$ cat src/rtl/mem_bus_arbiter.sv
// mem_bus_arbiter: two-port arbiter in front of a single-ported, fixed-latency
// data memory. Port 0 is the CPU data port, port 1 a secondary master.
// Each access runs IDLE -> ACCESS (MEM_LAT cycles) -> DONE (one-cycle ack).
// Build option: define ARB_FIXED_PRI_EN for fixed priority (port 0 always
// wins contention); otherwise contention is resolved round-robin.
module mem_bus_arbiter #(
  parameter int unsigned AW      = 32,
  parameter int unsigned DW      = 32,
  parameter int unsigned MEM_LAT = 2
) (
  input  logic          clk,
  input  logic          rst,
  input  logic          req0,
  input  logic          we0,
  input  logic [AW-1:0] addr0,
  input  logic [DW-1:0] wdata0,
  output logic          ack0,
  input  logic          req1,
  input  logic          we1,
  input  logic [AW-1:0] addr1,
  input  logic [DW-1:0] wdata1,
  output logic          ack1,
  output logic [DW-1:0] rdata,
  output logic          mio_ready,
  output logic          mem_en,
  output logic          mem_we,
  output logic [AW-1:0] mem_addr,
  output logic [DW-1:0] mem_wdata,
  input  logic [DW-1:0] mem_rdata,
  output logic          grant,
  output logic          busy
);

  localparam int unsigned CW = (MEM_LAT > 1) ? $clog2(MEM_LAT) : 1;

  typedef enum logic [1:0] {
    IDLE   = 2'd0,
    ACCESS = 2'd1,
    DONE   = 2'd2
  } state_t;

  state_t        state_q, state_d;
  logic [CW-1:0] cnt_q, cnt_d;
  logic          grant_d;
  logic          ack0_d, ack1_d;
  logic [DW-1:0] rdata_d;
  logic          mem_en_d, mem_we_d;
  logic [AW-1:0] mem_addr_d;
  logic [DW-1:0] mem_wdata_d;
  logic          busy_d;
  logic          win;

  // CPU stall: low while the CPU request is outstanding and not yet acked
  assign mio_ready = ~(req0 & ~ack0);

  // Next-state, arbitration and next values of every registered output
  always_comb begin
    state_d     = state_q;
    cnt_d       = cnt_q;
    grant_d     = grant;
    ack0_d      = 1'b0;
    ack1_d      = 1'b0;
    rdata_d     = rdata;
    mem_en_d    = 1'b0;
    mem_we_d    = 1'b0;
    mem_addr_d  = mem_addr;
    mem_wdata_d = mem_wdata;
    busy_d      = 1'b0;
    win         = 1'b0;

`ifdef ARB_FIXED_PRI_EN
    win = ~req0;
`else
    win = (req0 & req1) ? ~grant : req1;
`endif

    unique case (state_q)
      IDLE: begin
        if (req0 | req1) begin
          state_d     = ACCESS;
          grant_d     = win;
          mem_en_d    = 1'b1;
          mem_we_d    = win ? we1 : we0;
          mem_addr_d  = win ? addr1 : addr0;
          mem_wdata_d = win ? wdata1 : wdata0;
          cnt_d       = CW'(MEM_LAT - 1);
          busy_d      = 1'b1;
        end
      end
      ACCESS: begin
        busy_d = 1'b1;
        if (cnt_q != '0) begin
          cnt_d    = cnt_q - CW'(1);
          mem_en_d = 1'b1;
          mem_we_d = mem_we;
        end else begin
          if (!mem_we) begin
            rdata_d = mem_rdata;
          end
          ack0_d  = ~grant;
          ack1_d  = grant;
          state_d = DONE;
        end
      end
      DONE: begin
        state_d = IDLE;
      end
      default: begin
        state_d = IDLE;
      end
    endcase
  end

  // State and output registers; reset clears the memory strobe at once
  always_ff @(posedge clk or negedge rst) begin
    if (!rst) begin
      state_q   <= IDLE;
      cnt_q     <= '0;
      grant     <= 1'b1;
      ack0      <= 1'b0;
      ack1      <= 1'b0;
      rdata     <= '0;
      mem_en    <= 1'b0;
      mem_we    <= 1'b0;
      mem_addr  <= '0;
      mem_wdata <= '0;
      busy      <= 1'b0;
    end else begin
      state_q   <= state_d;
      cnt_q     <= cnt_d;
      grant     <= grant_d;
      ack0      <= ack0_d;
      ack1      <= ack1_d;
      rdata     <= rdata_d;
      mem_en    <= mem_en_d;
      mem_we    <= mem_we_d;
      mem_addr  <= mem_addr_d;
      mem_wdata <= mem_wdata_d;
      busy      <= busy_d;
    end
  end

endmodule

$ cat config.mk
export PLATFORM = asap7
export DESIGN_NAME = mem_bus_arbiter
export DESIGN_NICKNAME = d
export VERILOG_FILES = /design/src/rtl/mem_bus_arbiter.sv
export SDC_FILE = /design/constraint.sdc
export NUM_CORES = 1
export LEC_CHECK = 0
export ABC_AREA = 1
export BUFFER_PORTS_ARGS = -buffer_cell BUFx2_ASAP7_75t_R
export CAP_MARGIN = 20
export CORE_ASPECT_RATIO = 1.2
export CORE_MARGIN = 2
export CORE_UTILIZATION = 40
export CORNER = TC
export DETAILED_ROUTE_END_ITERATION = 12
export PLACE_DENSITY_LB_ADDON = 0.25
export SETUP_SLACK_MARGIN = 10.0
export SYNTH_ARGS = -nofsm -noshare
export SYNTH_HDL_FRONTEND = slang
export SYNTH_SLANG_ARGS = --single-unit
$ cat constraint.sdc
# times in ps, capacitances in fF
create_clock -name clk -period 280 [get_ports clk]
set_input_delay 56 -clock clk [delete_from_list [all_inputs] [get_ports clk]]
set_output_delay 56 -clock clk [all_outputs]
set_load 2 [all_outputs]
[Yosys cells after proc, flatten, opt, wreduce, memory -nomap -nowiden]
Cells that the tools add are included.
Storage, ports and cells
  register bits: 105
  input port bits: 166
  output and inout port bits: 103
  word-level logic and storage cells: 50
Cells by class
  add/sub/neg operators: 1
  eq/ne operators: 3
  muxes and demuxes: 21
  bitwise gates (word level): 8
  reduce and logical (&&, ||, !) cells: 6
Operator list (number)
  $mux W32: 2
  $mux W1: 12
  $pmux W1 S2: 4
  $reduce_and A2 Y1: 3
  $not A1 Y1: 5
  $mux W2: 2
  $ne A2 B2 Y1 const B: 2
  $pmux W2 S2: 1
  $reduce_and A3 Y1: 1
  $and A1 B1 Y1: 2
  $eq A2 B1 Y1 const B: 1
  $logic_not A2 Y1: 1
  $reduce_bool A2 Y1: 1
  $or A1 B1 Y1: 1
  $sub A1 B1 Y1 const B: 1

[Depth between registers and ports, before layout]
Gate-level depths: netlist (run 1).
  word-level depth: 5
  mapped depth: 7
  gate-level depth less buffers: 5

[Worst setup path after synthesis (run 1)]
OpenSTA, ideal clock, no wires.
  kind: reg-to-reg
  from: register state_q[1]
  to: register mem_addr[26]
  library setup time: 24.3 ps
  arrival: 201.8 ps
  data required time: 255.7 ps
  path slack: 53.9 ps
  stages on the path, launching flop included: 6
  path buffers: 2
  period minus slack after synthesis: 226.1 ps
  cell sequence: DFFASRHQNx1 > NAND2x1 > BUFx3 > BUFx2 > OAI21x1 > OAI21x1
Between the ends
  longest elaborated chain between the ends: 2
RTL lines
  start: declaration: RTL line 42  | state_t state_q, state_d;
  start signal: assignment: RTL line 129  | state_q <= state_d;
  $logic_not A2 Y1: RTL line 77  | unique case (state_q)
  $reduce_and A2 Y1 (no source line)
  end signal: assignment: RTL line 137  | mem_addr <= mem_addr_d;
  end: declaration: RTL line 27  | output logic [AW-1:0] mem_addr,
No other way between the ends.
A chain may end at the register's enable or synchronous reset.

[Worst setup path after layout (run 1)]
  from: register grant
  to: register mem_wdata[22]
Between the ends
  longest elaborated chain between the ends: 3
RTL lines
  start: declaration: RTL line 30  | output logic grant,
  start signal: assignment: RTL line 131  | grant <= grant_d;
  $not A1 Y1: RTL line 74  | win = (req0 & req1) ? ~grant : req1;
  $mux W1: RTL line 74
  $mux W32: RTL line 85  | mem_wdata_d = win ? wdata1 : wdata0;
  end signal: assignment: RTL line 138  | mem_wdata <= mem_wdata_d;
  end: declaration: RTL line 28  | output logic [DW-1:0] mem_wdata,
No other way between the ends.

==> impl_metrics.ini, run 1 <==
[sta]
fin_crit_sh = 0.919
whs_ps = 3.64
fmax_mhz = 3890
tightest_slew_ps = 175
relSlewSlack = 0.453
finalSetupTns_ps = 0
maxSlewViolCount = 0
hold_violations = 0
fin_crit_ps = 257
skew_ps = 5.47
finalSetupViolations = 0
grt_setup_unrepaired = false

[global_routing]
grt_usage = 0.0828
grt_max_degree = 67
grt_pass1_wl_mm = 3.69
grt_remaining_overflow = 0
grt_pass1_vias = 6545

[finish]
finish.instance_area_um2 = 124
nets = 1293
stdcell_count = 1250
syn_to_final_growth_pct = 39.4
antenna_cells = 0
area.sequential_um2 = 39.8
drive_above_1_share = 0.368
fill_cells = 1253
multiInputGateArea_um2 = 38.4

[placed_design]
io_buffers = 268
place_area_um2 = 115
dp_hpwl_mm = 1.91
placed_cells = 1127
gp_congestion = 0.557

[clocking]
cts_buffer_depth = 2
root_buffer = BUFx4
path_clk_slew_ps = 33
cts_buffers = 9
cts_tree = done
clk_latency_ps = 69
htree_levels = 3
cts_sinks = 105

[pwr]
finalPower_w = 0.00276
irDropWorstVdd_mv = 12.5
power_density_nw_per_um2 = 22200
p_leak_nw = 79.6

[hold_path]
worstHoldEndpoint = mem_wdata[7]$_DFFE_PN0P_
whs_path_depth = 3
min_from = wdata0[7]
hold_path_class = in2reg

[worst_setup_path]
critPathMaxFanout = 66
reg2regPathDepth = 5
cp.arrival_ps = 308
r2r_slack_ps = 23
end_kind = flop
start_kind = flop
timing.rr.end = mem_wdata[22]$_DFFE_PN0P_
r2r_start = grant$_DFFE_PN1P_
required_ps = 330
crit_type = reg2reg

[synth]
async_flop_share = 1.00
synth.distinct_cells = 19
synth.avg_cell_area_um2 = 0.134
ys.warnings.count = 1
yosysMostFrequentCell = OAI21x1
yosys-top-cells-count = OAI21x1 (195), INVx1 (137), DFFASRHQNx1 (105)
synth_cells = 665
syn-cell-area_um2 = 89.2
ys_ff_latch = 105
ys_seq_area_frac = 0.446
ys.flop_type = DFFASRHQNx1
synth.area.top_cells = DFFASRHQNx1 (45%), OAI21x1 (26%), INVx1 (6.7%)
synth_top_area_cell = DFFASRHQNx1
synth_top_area_frac = 0.446

[routing]
vias = 7486
antenna_left = 0
wire_per_inst_um = 2.04
viasPerCell = 5.99
drt_wl_total_mm = 2.55
route.detailed.drc = 0
drt_iter0_markers = 96
firstDrtPassIters = 4

[floorplan]
ios = 269
rows = 59
die_height_um = 20.4
floorplan.initialDensity = 0.413
die_w_um = 17.6
core_um2 = 216
die-area_um2 = 359

[run]
maxCapViolations = 0

[run_status]
status = finished clean
-- power breakdown --
part	internal (W)	total [W]	switching, W
clock	0.0000754	0.000245	0.000169
sequential	0.000767	0.000856	0.0000887
combinational	0.000626	0.00166	0.00103
-- layout make-up --
| cell class | count | area share |
|---|---|---|
| Multi-Input combinational cell | 372 | 0.309 |
| Tie cell | 105 | 0.0369 |
| Timing Repair Buffer | 394 | 0.241 |
| Sequential cell | 105 | 0.320 |
| Clock buffer | 9 | 0.00739 |
| Clock inverter | 7 | 0.00786 |
| Tap cell | 118 | 0.0277 |
| Inverter | 140 | 0.0498 |
-- state kept, by name (all words and copies together), names as in the netlist, 2 cells and up --
name and cells:
mem_wdata 32, state_q 2, mem_addr 32, rdata 32
-- kinds of logic after synthesis --
group / synth area share
other: 0.000490
DFF: 0.446
and+or+nand+nor: 0.139
buffers and inverters: 0.122
AOI/OAI and AO/OA: 0.292
-- worst max-delay path, stage by stage, from the launching register on --
cell	delay, ps
DFFASRHQNx1	75
INVx2	15
AOI21x1	23
BUFx10	47
OAI21x1	24
OAI21x1	17
-- per-layer routing --
| layer | wire [um] | GRT usage | up-vias |
|---|---|---|---|
| M6 | 0 | 0 | 0 |
| M4 | 358 | 0.0524 | 171 |
| M2 | 803 | 0.162 | 3912 |
| M7 | 0 | 0 | - |
| M3 | 1120 | 0.148 | 509 |
| M1 | - | - | 2894 |
| M5 | 266 | 0.0508 | 0 |
-- metrics by stage --
step	util	setup WS, ps
6_report	0.576	22.6
5_1_grt	0.576	14.2
4_1_cts	0.544	19.0
3_5_place_dp	0.531	21.7
3_3_place_gp	0.531	25.7
2_1_floorplan	-	53.9
-- layout by cell type, fill, tap and decap left out, types with 2 or more instances in the layout --
cell	count
BUFx2	373
OAI21x1	195
INVx1	137
DFFASRHQNx1	105
TIEHIx1	105
NOR2x1	67
NAND2x1	36
AO21x1	36
OR3x1	32
BUFx6f	10
BUFx4	9
BUFx3	8
INVx4	3
BUFx10	3
INVx3	2
AND2x2	2
-- worst max path at each step --
stage | endpoint | depth (start not counted) | from
3_5_place_dp | rdata[3]$_DFFE_PN0P_ | 5 | state_q[0]$_DFFE_PN0P_
6_report | mem_wdata[22]$_DFFE_PN0P_ | 5 | grant$_DFFE_PN1P_
4_1_cts | rdata[12]$_DFFE_PN0P_ | 5 | state_q[0]$_DFFE_PN0P_
2_1_floorplan | mem_addr[26]$_DFFE_PN0P_ | 5 | state_q[1]$_DFFE_PN0P_
5_1_grt | rdata[1]$_DFFE_PN0P_ | 5 | state_q[1]$_DFFE_PN0P_
3_3_place_gp | rdata[17]$_DFFE_PN0P_ | 5 | state_q[0]$_DFFE_PN0P_
-- what timing repair did --
action                                  in CTS  in global routing
endpoints found under the hold margin       36                 63
endpoints found under the setup margin       0                 49
hold buffers                                14                 92
gates resized for setup                      0                  1
setup buffers                                0                  1
No activity file was read; power rests on OpenSTA's default activity.
==> run 2: changes to the inputs <==
--- a/config.mk
+++ b/config.mk
@@ -14,6 +14,7 @@
 export CORNER = TC
 export DETAILED_ROUTE_END_ITERATION = 12
 export PLACE_DENSITY_LB_ADDON = 0.25
+export REMOVE_ABC_BUFFERS = 1
 export SETUP_SLACK_MARGIN = 10.0
 export SYNTH_ARGS = -nofsm -noshare
 export SYNTH_HDL_FRONTEND = slang
==> run 2 against run 1 <==
  * Sequential power is essentially flat
  * Non-clock buffer count is 80 lower
  * Largest power group unchanged
  * Critical path depth stayed put
  * Clock power shrank 7%
  * Maximum frequency shrank 1.7%
  * Power barely moved
  * Combinational power about the same
  * Routed wire length down 1.8%
  * Clock skew grew 0.28 ps
  * Die area stayed put
  * Via count shrank 3.4%
  * Sequential share of layout area increased by 1.5 points
==> impl_metrics.ini, run 2 (synthesis results as in run 1) <==
[run_status]
status = finished clean

[worst_setup_path]
cp_cell_sequence = INVx2 > AOI21x1 > BUFx10 > OAI21x1 > OAI21x1
crit_type = reg2reg
max_stage_delay_ps = 74
cp_top_family = flip-flops
critPathMaxFanout = 66
start_kind = flop
critPathBufInv = 2
cp.arrival_ps = 309
required_ps = 328
r2r_slack_ps = 18
crit_slowest_cell = DFFASRHQNx1
end_kind = flop
crit_top_cell = OAI21x1

[sta]
hold_violations = 0
fmax_mhz = 3820
finalSetupTns_ps = 0
relSlewSlack = 0.511
tightest_slew_ps = 157
maxSlewViolCount = 0
finalSetupViolations = 0
skew_ps = 5.74
fin_crit_sh = 0.935
grt_setup_unrepaired = false
fin_crit_ps = 262

[placed_design]
dp_hpwl_mm = 1.91
gp_congestion = 0.564
io_buffers = 268
placed_cells = 1131
place_area_um2 = 115

[finish]
final_core_util = 0.551
final_common_cell = BUFx2
stdcell_count = 1169
fill_cells = 1239
finish.instance_area_um2 = 119
layout_common_cells = BUFx2 (288), OAI21x1 (195), INVx1 (137)
drive_above_1_share = 0.321
nets = 1213
top_regs = mem_addr: 32 flops, mem_wdata: 32 flops, rdata: 32 flops
antenna_cells = 0
syn_to_final_growth_pct = 33.3

[routing]
drt_wl_total_mm = 2.50
firstDrtPassIters = 4
viasPerCell = 6.19
wire_per_inst_um = 2.14
antenna_left = 0
drt_iter0_markers = 116
route.detailed.drc = 0
dr_wl_m4_um = 456
wl_m3_mm = 1.00
vias = 7232
wl_m2_um = 857

[clocking]
cts_tree = done
htree_levels = 3
cts_sinks = 105
cts_buffer_depth = 2
path_clk_slew_ps = 32
root_buffer = BUFx4
cts_buffers = 9
clk_latency_ps = 68

[floorplan]
die_w_um = 17.6
die_height_um = 20.4
floorplan.initialDensity = 0.413
die-area_um2 = 359
rows = 59
core_um2 = 216
ios = 269

[pwr]
power_density_nw_per_um2 = 23200
irDropWorstVdd_mv = 8.11
finalPower_w = 0.00276
p_leak_nw = 75.3

[global_routing]
grt_max_degree = 67
grt_pass1_vias = 6536
grt_usage = 0.0815
grt_remaining_overflow = 0
grt_pass1_wl_mm = 3.69

[run]
maxCapViolations = 0

[hold_path]
hold_path_class = in2reg
[run 2: changes by cell type in the layout (fill, tap and decap cells not counted), sizes merged]
cell,delta
BUF,-78
INV,-2
CKINVDC,-1
[run 2: path summary, 6_finish.rpt]
check                                       start                         to  depth (start not counted)
worst min register to register  grant$_DFFE_PN1P_          grant$_DFFE_PN1P_                          1
worst max-delay path            grant$_DFFE_PN1P_  mem_wdata[18]$_DFFE_PN0P_                          5
worst max register to register  grant$_DFFE_PN1P_  mem_wdata[18]$_DFFE_PN0P_                          5
max in group asynchronous                     rst      rdata[27]$_DFFE_PN0P_                          3
worst min-delay path                   wdata1[23]  mem_wdata[23]$_DFFE_PN0P_                          3
min in group asynchronous                     rst  mem_wdata[10]$_DFFE_PN0P_                          2
[run 2: layout make-up]
type	count	area, um^2	share of cell area
tie cells	105	4.59	0.0386
clock inverters	4	0.350	0.00294
clock buffers	11	1.17	0.00981
multi-input cells	372	38.5	0.324
well taps	118	3.44	0.0289
flip-flops and latches	105	39.8	0.335
inverters	140	6.18	0.0520
repair buffers	314	24.9	0.209
[run 2: worst register-to-register path, stage delays in order (launching register included)]
cell         delay, ps
DFFASRHQNx1         74
INVx2               15
AOI21x1             24
BUFx10              45
OAI21x1             68
OAI21x1             16
[run 2: stage by stage]
step | worst slack, ps | hold WS [ps]
after CTS | 35.2 | 1.29
after floorplan | -568 | 29.3
final | 18.1 | 4.16
after detailed placement | 37.8 | 63.0
after global routing | 13.3 | 0.104
after global placement | 38.7 | 62.1
[run 2: what timing repair did]
action                                  in CTS  in global routing
endpoints found under the hold margin       21                 19
hold buffers                                 1                 19
gates resized for setup                      0                  1
setup buffers                                0                  2
endpoints found under the setup margin       0                 40
[run 2: where the power goes]
part           leakage (nW)  internal (W)  switching [W]  total [W]
registers              18.1      0.000768      0.0000906   0.000858
clock network          1.79     0.0000810       0.000147   0.000228
logic                  55.4      0.000642        0.00103    0.00167
total                  75.3       0.00149        0.00126    0.00276
[run 2: metal layers]
metal	GRT usage	part of all wire
M2	0.173	0.34
M3	0.135	0.40
M4	0.0625	0.18
M5	0.0384	0.075
M6	0	0
M7	0	0
==> run 3: changes to the inputs <==
--- a/config.mk
+++ b/config.mk
@@ -5,7 +5,6 @@
 export SDC_FILE = /design/constraint.sdc
 export NUM_CORES = 1
 export LEC_CHECK = 0
-export ABC_AREA = 1
 export BUFFER_PORTS_ARGS = -buffer_cell BUFx2_ASAP7_75t_R
 export CAP_MARGIN = 20
 export CORE_ASPECT_RATIO = 1.2
==> run 3 against run 2 <==
  * First-iteration DRC count down 11%
  * Flip-flop and latch count unchanged
  * Maximum frequency down 2.2%
  * Final cell count down 12%
  * Critical endpoint is now mem_addr[8]$_DFFE_PN0P_
  * Critical path depth unchanged
  * Largest power group unchanged
  * Power down 8.9%
==> impl_metrics.ini, run 3 <==
[pwr]
finalPower_w = 0.00251
power_density_nw_per_um2 = 23500
p_switching_w = 0.000939
p_int_w = 0.00157
p_leak_nw = 71.5
sequentialPowerShare = 0.359
pwr-share-comb = 0.546
irDropWorstVdd_mv = 4.85
clkPwrFrac = 0.095
swShare = 0.374

[finish]
stdcell_count = 1023
top_regs = mem_addr: 32 flops, mem_wdata: 32 flops, rdata: 32 flops
fill_cells = 1071
final_common_cell = BUFx2
antenna_cells = 0
nets = 1074
syn_to_final_growth_pct = 39.4
drive_above_1_share = 0.550
layout_common_cells = BUFx2 (286), INVx1 (105), DFFASRHQNx1 (105), TIEHIx1 (105), AND2x2 (68)

[routing]
drt_wl_total_mm = 2.23
viasPerCell = 6.14
wl_m2_um = 808
wire_per_inst_um = 2.18
firstDrtPassIters = 4
route.detailed.drc = 0
antenna_left = 0
dr_wl_m4_um = 384
drt_iter0_markers = 103
vias = 6283
wl_m3_um = 856

[clocking]
cts_sinks = 105
htree_levels = 3
cts_buffer_depth = 2
clk_latency_ps = 68
path_clk_slew_ps = 34
cts_tree = done
cts_buffers = 9
root_buffer = BUFx4

[global_routing]
grt_usage = 0.0810
grt_pass1_wl_mm = 3.28
grt_remaining_overflow = 0
grt_max_degree = 69
grt_pass1_vias = 5725

[floorplan]
core_um2 = 187
floorplan.initialDensity = 0.411
die_height_um = 19.2
rows = 55
die_w_um = 16.6
ios = 269
die-area_um2 = 319

[sta]
skew_ps = 5.35
hold_violations = 0
finalSetupTns_ps = 0
grt_setup_unrepaired = false
finalSetupViolations = 0
relSlewSlack = 0.595
fmax_mhz = 3730
fin_crit_ps = 268
whs_ps = 4.13
maxSlewViolCount = 0
tightest_slew_ps = 130
fin_crit_sh = 0.957

[worst_setup_path]
r2r_slack_ps = 12
crit_type = reg2reg
cp.arrival_ps = 319
r2r_start = state_q[0]$_DFFE_PN0P_
critPathMaxFanout = 68
timing.rr.end = mem_addr[8]$_DFFE_PN0P_
start_kind = flop
end_kind = flop
reg2regPathDepth = 5
required_ps = 331

[synth]
ys.flop_type = DFFASRHQNx1
synth.area.top_cells = DFFASRHQNx1 (52%), OA22x2 (12%), AND2x2 (7.7%)
synth_cells = 523
synth_top_area_frac = 0.518
ys_seq_area_frac = 0.518
async_flop_share = 1.00
synth_top_area_cell = DFFASRHQNx1
syn-cell-area_um2 = 76.8
synth.avg_cell_area_um2 = 0.147
synth.distinct_cells = 21
ys.warnings.count = 1
ys_ff_latch = 105
yosys-top-cells-count = DFFASRHQNx1 (105), INVx1 (105), AND2x2 (68)

[placed_design]
io_buffers = 268
placed_cells = 986
gp_congestion = 0.555
dp_hpwl_mm = 1.71

[hold_path]
hold_path_class = in2reg
min_from = mem_rdata[31]
whs_path_depth = 2
worstHoldEndpoint = rdata[31]$_DFFE_PN0P_

[run_status]
status = finished clean

[run]
maxCapViolations = 0
[run 3: cell count changes after synthesis, moves of 32 or more]
| cell | delta |
|---|---|
| OAI21x1 | -194 |
| NOR2x1 | -65 |
| OA21x2 | +34 |
| OA22x2 | +65 |
| INVx1 | -32 |
| AND2x2 | +66 |
[run 3: power by group through the flow]
stage / sequential [W] / combinational, W / clock [W]
after floorplan: 0.000898 / 0.000921 / 0
after CTS: 0.000896 / 0.00133 / 0.000242
after global placement: 0.000911 / 0.00132 / 0
after detailed placement: 0.000911 / 0.00133 / 0
final: 0.000902 / 0.00137 / 0.000237
after global routing: 0.000915 / 0.00144 / 0.000254
[run 3: kinds of logic (layout without fill, tap and decap cells)]
family                 after synthesis  after routing  synth area share
other                                1            105          0.000570
and+or+nand+nor                    110            110             0.126
AOI/OAI and AO/OA                  166            166             0.246
DFF                                105            105             0.518
buffers and inverters              141            427             0.108
[run 3: final cells by class]
class	instances	area, um^2	area share
Clock buffer	10	0.991	0.00926
Clock inverter	6	1.02	0.00954
Inverter	107	4.71	0.0440
Multi-Input combinational cell	276	29.3	0.274
Sequential cell	105	39.8	0.372
Tap cell	110	3.21	0.0300
Tie cell	105	4.59	0.0429
Timing Repair Buffer	304	23.4	0.218
[run 3: timing repair]
item | 4_1_cts | 5_1_grt
hold endpoints to repair | 11 | 17
hold buffers | 1 | 17
setup buffers | 0 | 2
gates resized for setup | 0 | 17
setup endpoints to repair | 0 | 37
[run 3: per-layer routing]
layer / GRT usage / part of all wire
M7: 0 / 0
M6: 0 / 0
M5: 0.0395 / 0.080
M4: 0.0674 / 0.17
M3: 0.129 / 0.38
M2: 0.171 / 0.36
[run 3: worst max-delay path by stage]
stage                         endpoint              startpoint  slack (ps)
3_5_place_dp     rdata[31]$_DFFE_PN0P_  state_q[1]$_DFFE_PN0P_          20
3_3_place_gp         grant$_DFFE_PN1P_                    req1          25
6_report       mem_addr[8]$_DFFE_PN0P_  state_q[0]$_DFFE_PN0P_          12
5_1_grt          rdata[28]$_DFFE_PN0P_  state_q[1]$_DFFE_PN0P_          12
4_1_cts          rdata[28]$_DFFE_PN0P_  state_q[1]$_DFFE_PN0P_          16
2_1_floorplan     rdata[0]$_DFFE_PN0P_  state_q[1]$_DFFE_PN0P_        -111
[run 3: worst max-delay path, stage by stage (launching register included)]
cell         delay (ps)
DFFASRHQNx1          79
BUFx6f               28
NAND2x2              13
BUFx8                41
AO21x1               33
OA22x2               22
[run 3: stage by stage]
step / setup WS [ps] / instance area [um^2] / util
2_1_floorplan: -111 / 77.7 / -
3_3_place_gp: 25.4 / 102 / 0.548
3_5_place_dp: 20.5 / 102 / 0.548
4_1_cts: 15.8 / 104 / 0.559
5_1_grt: 11.5 / 107 / 0.573
6_report: 12.1 / 107 / 0.573
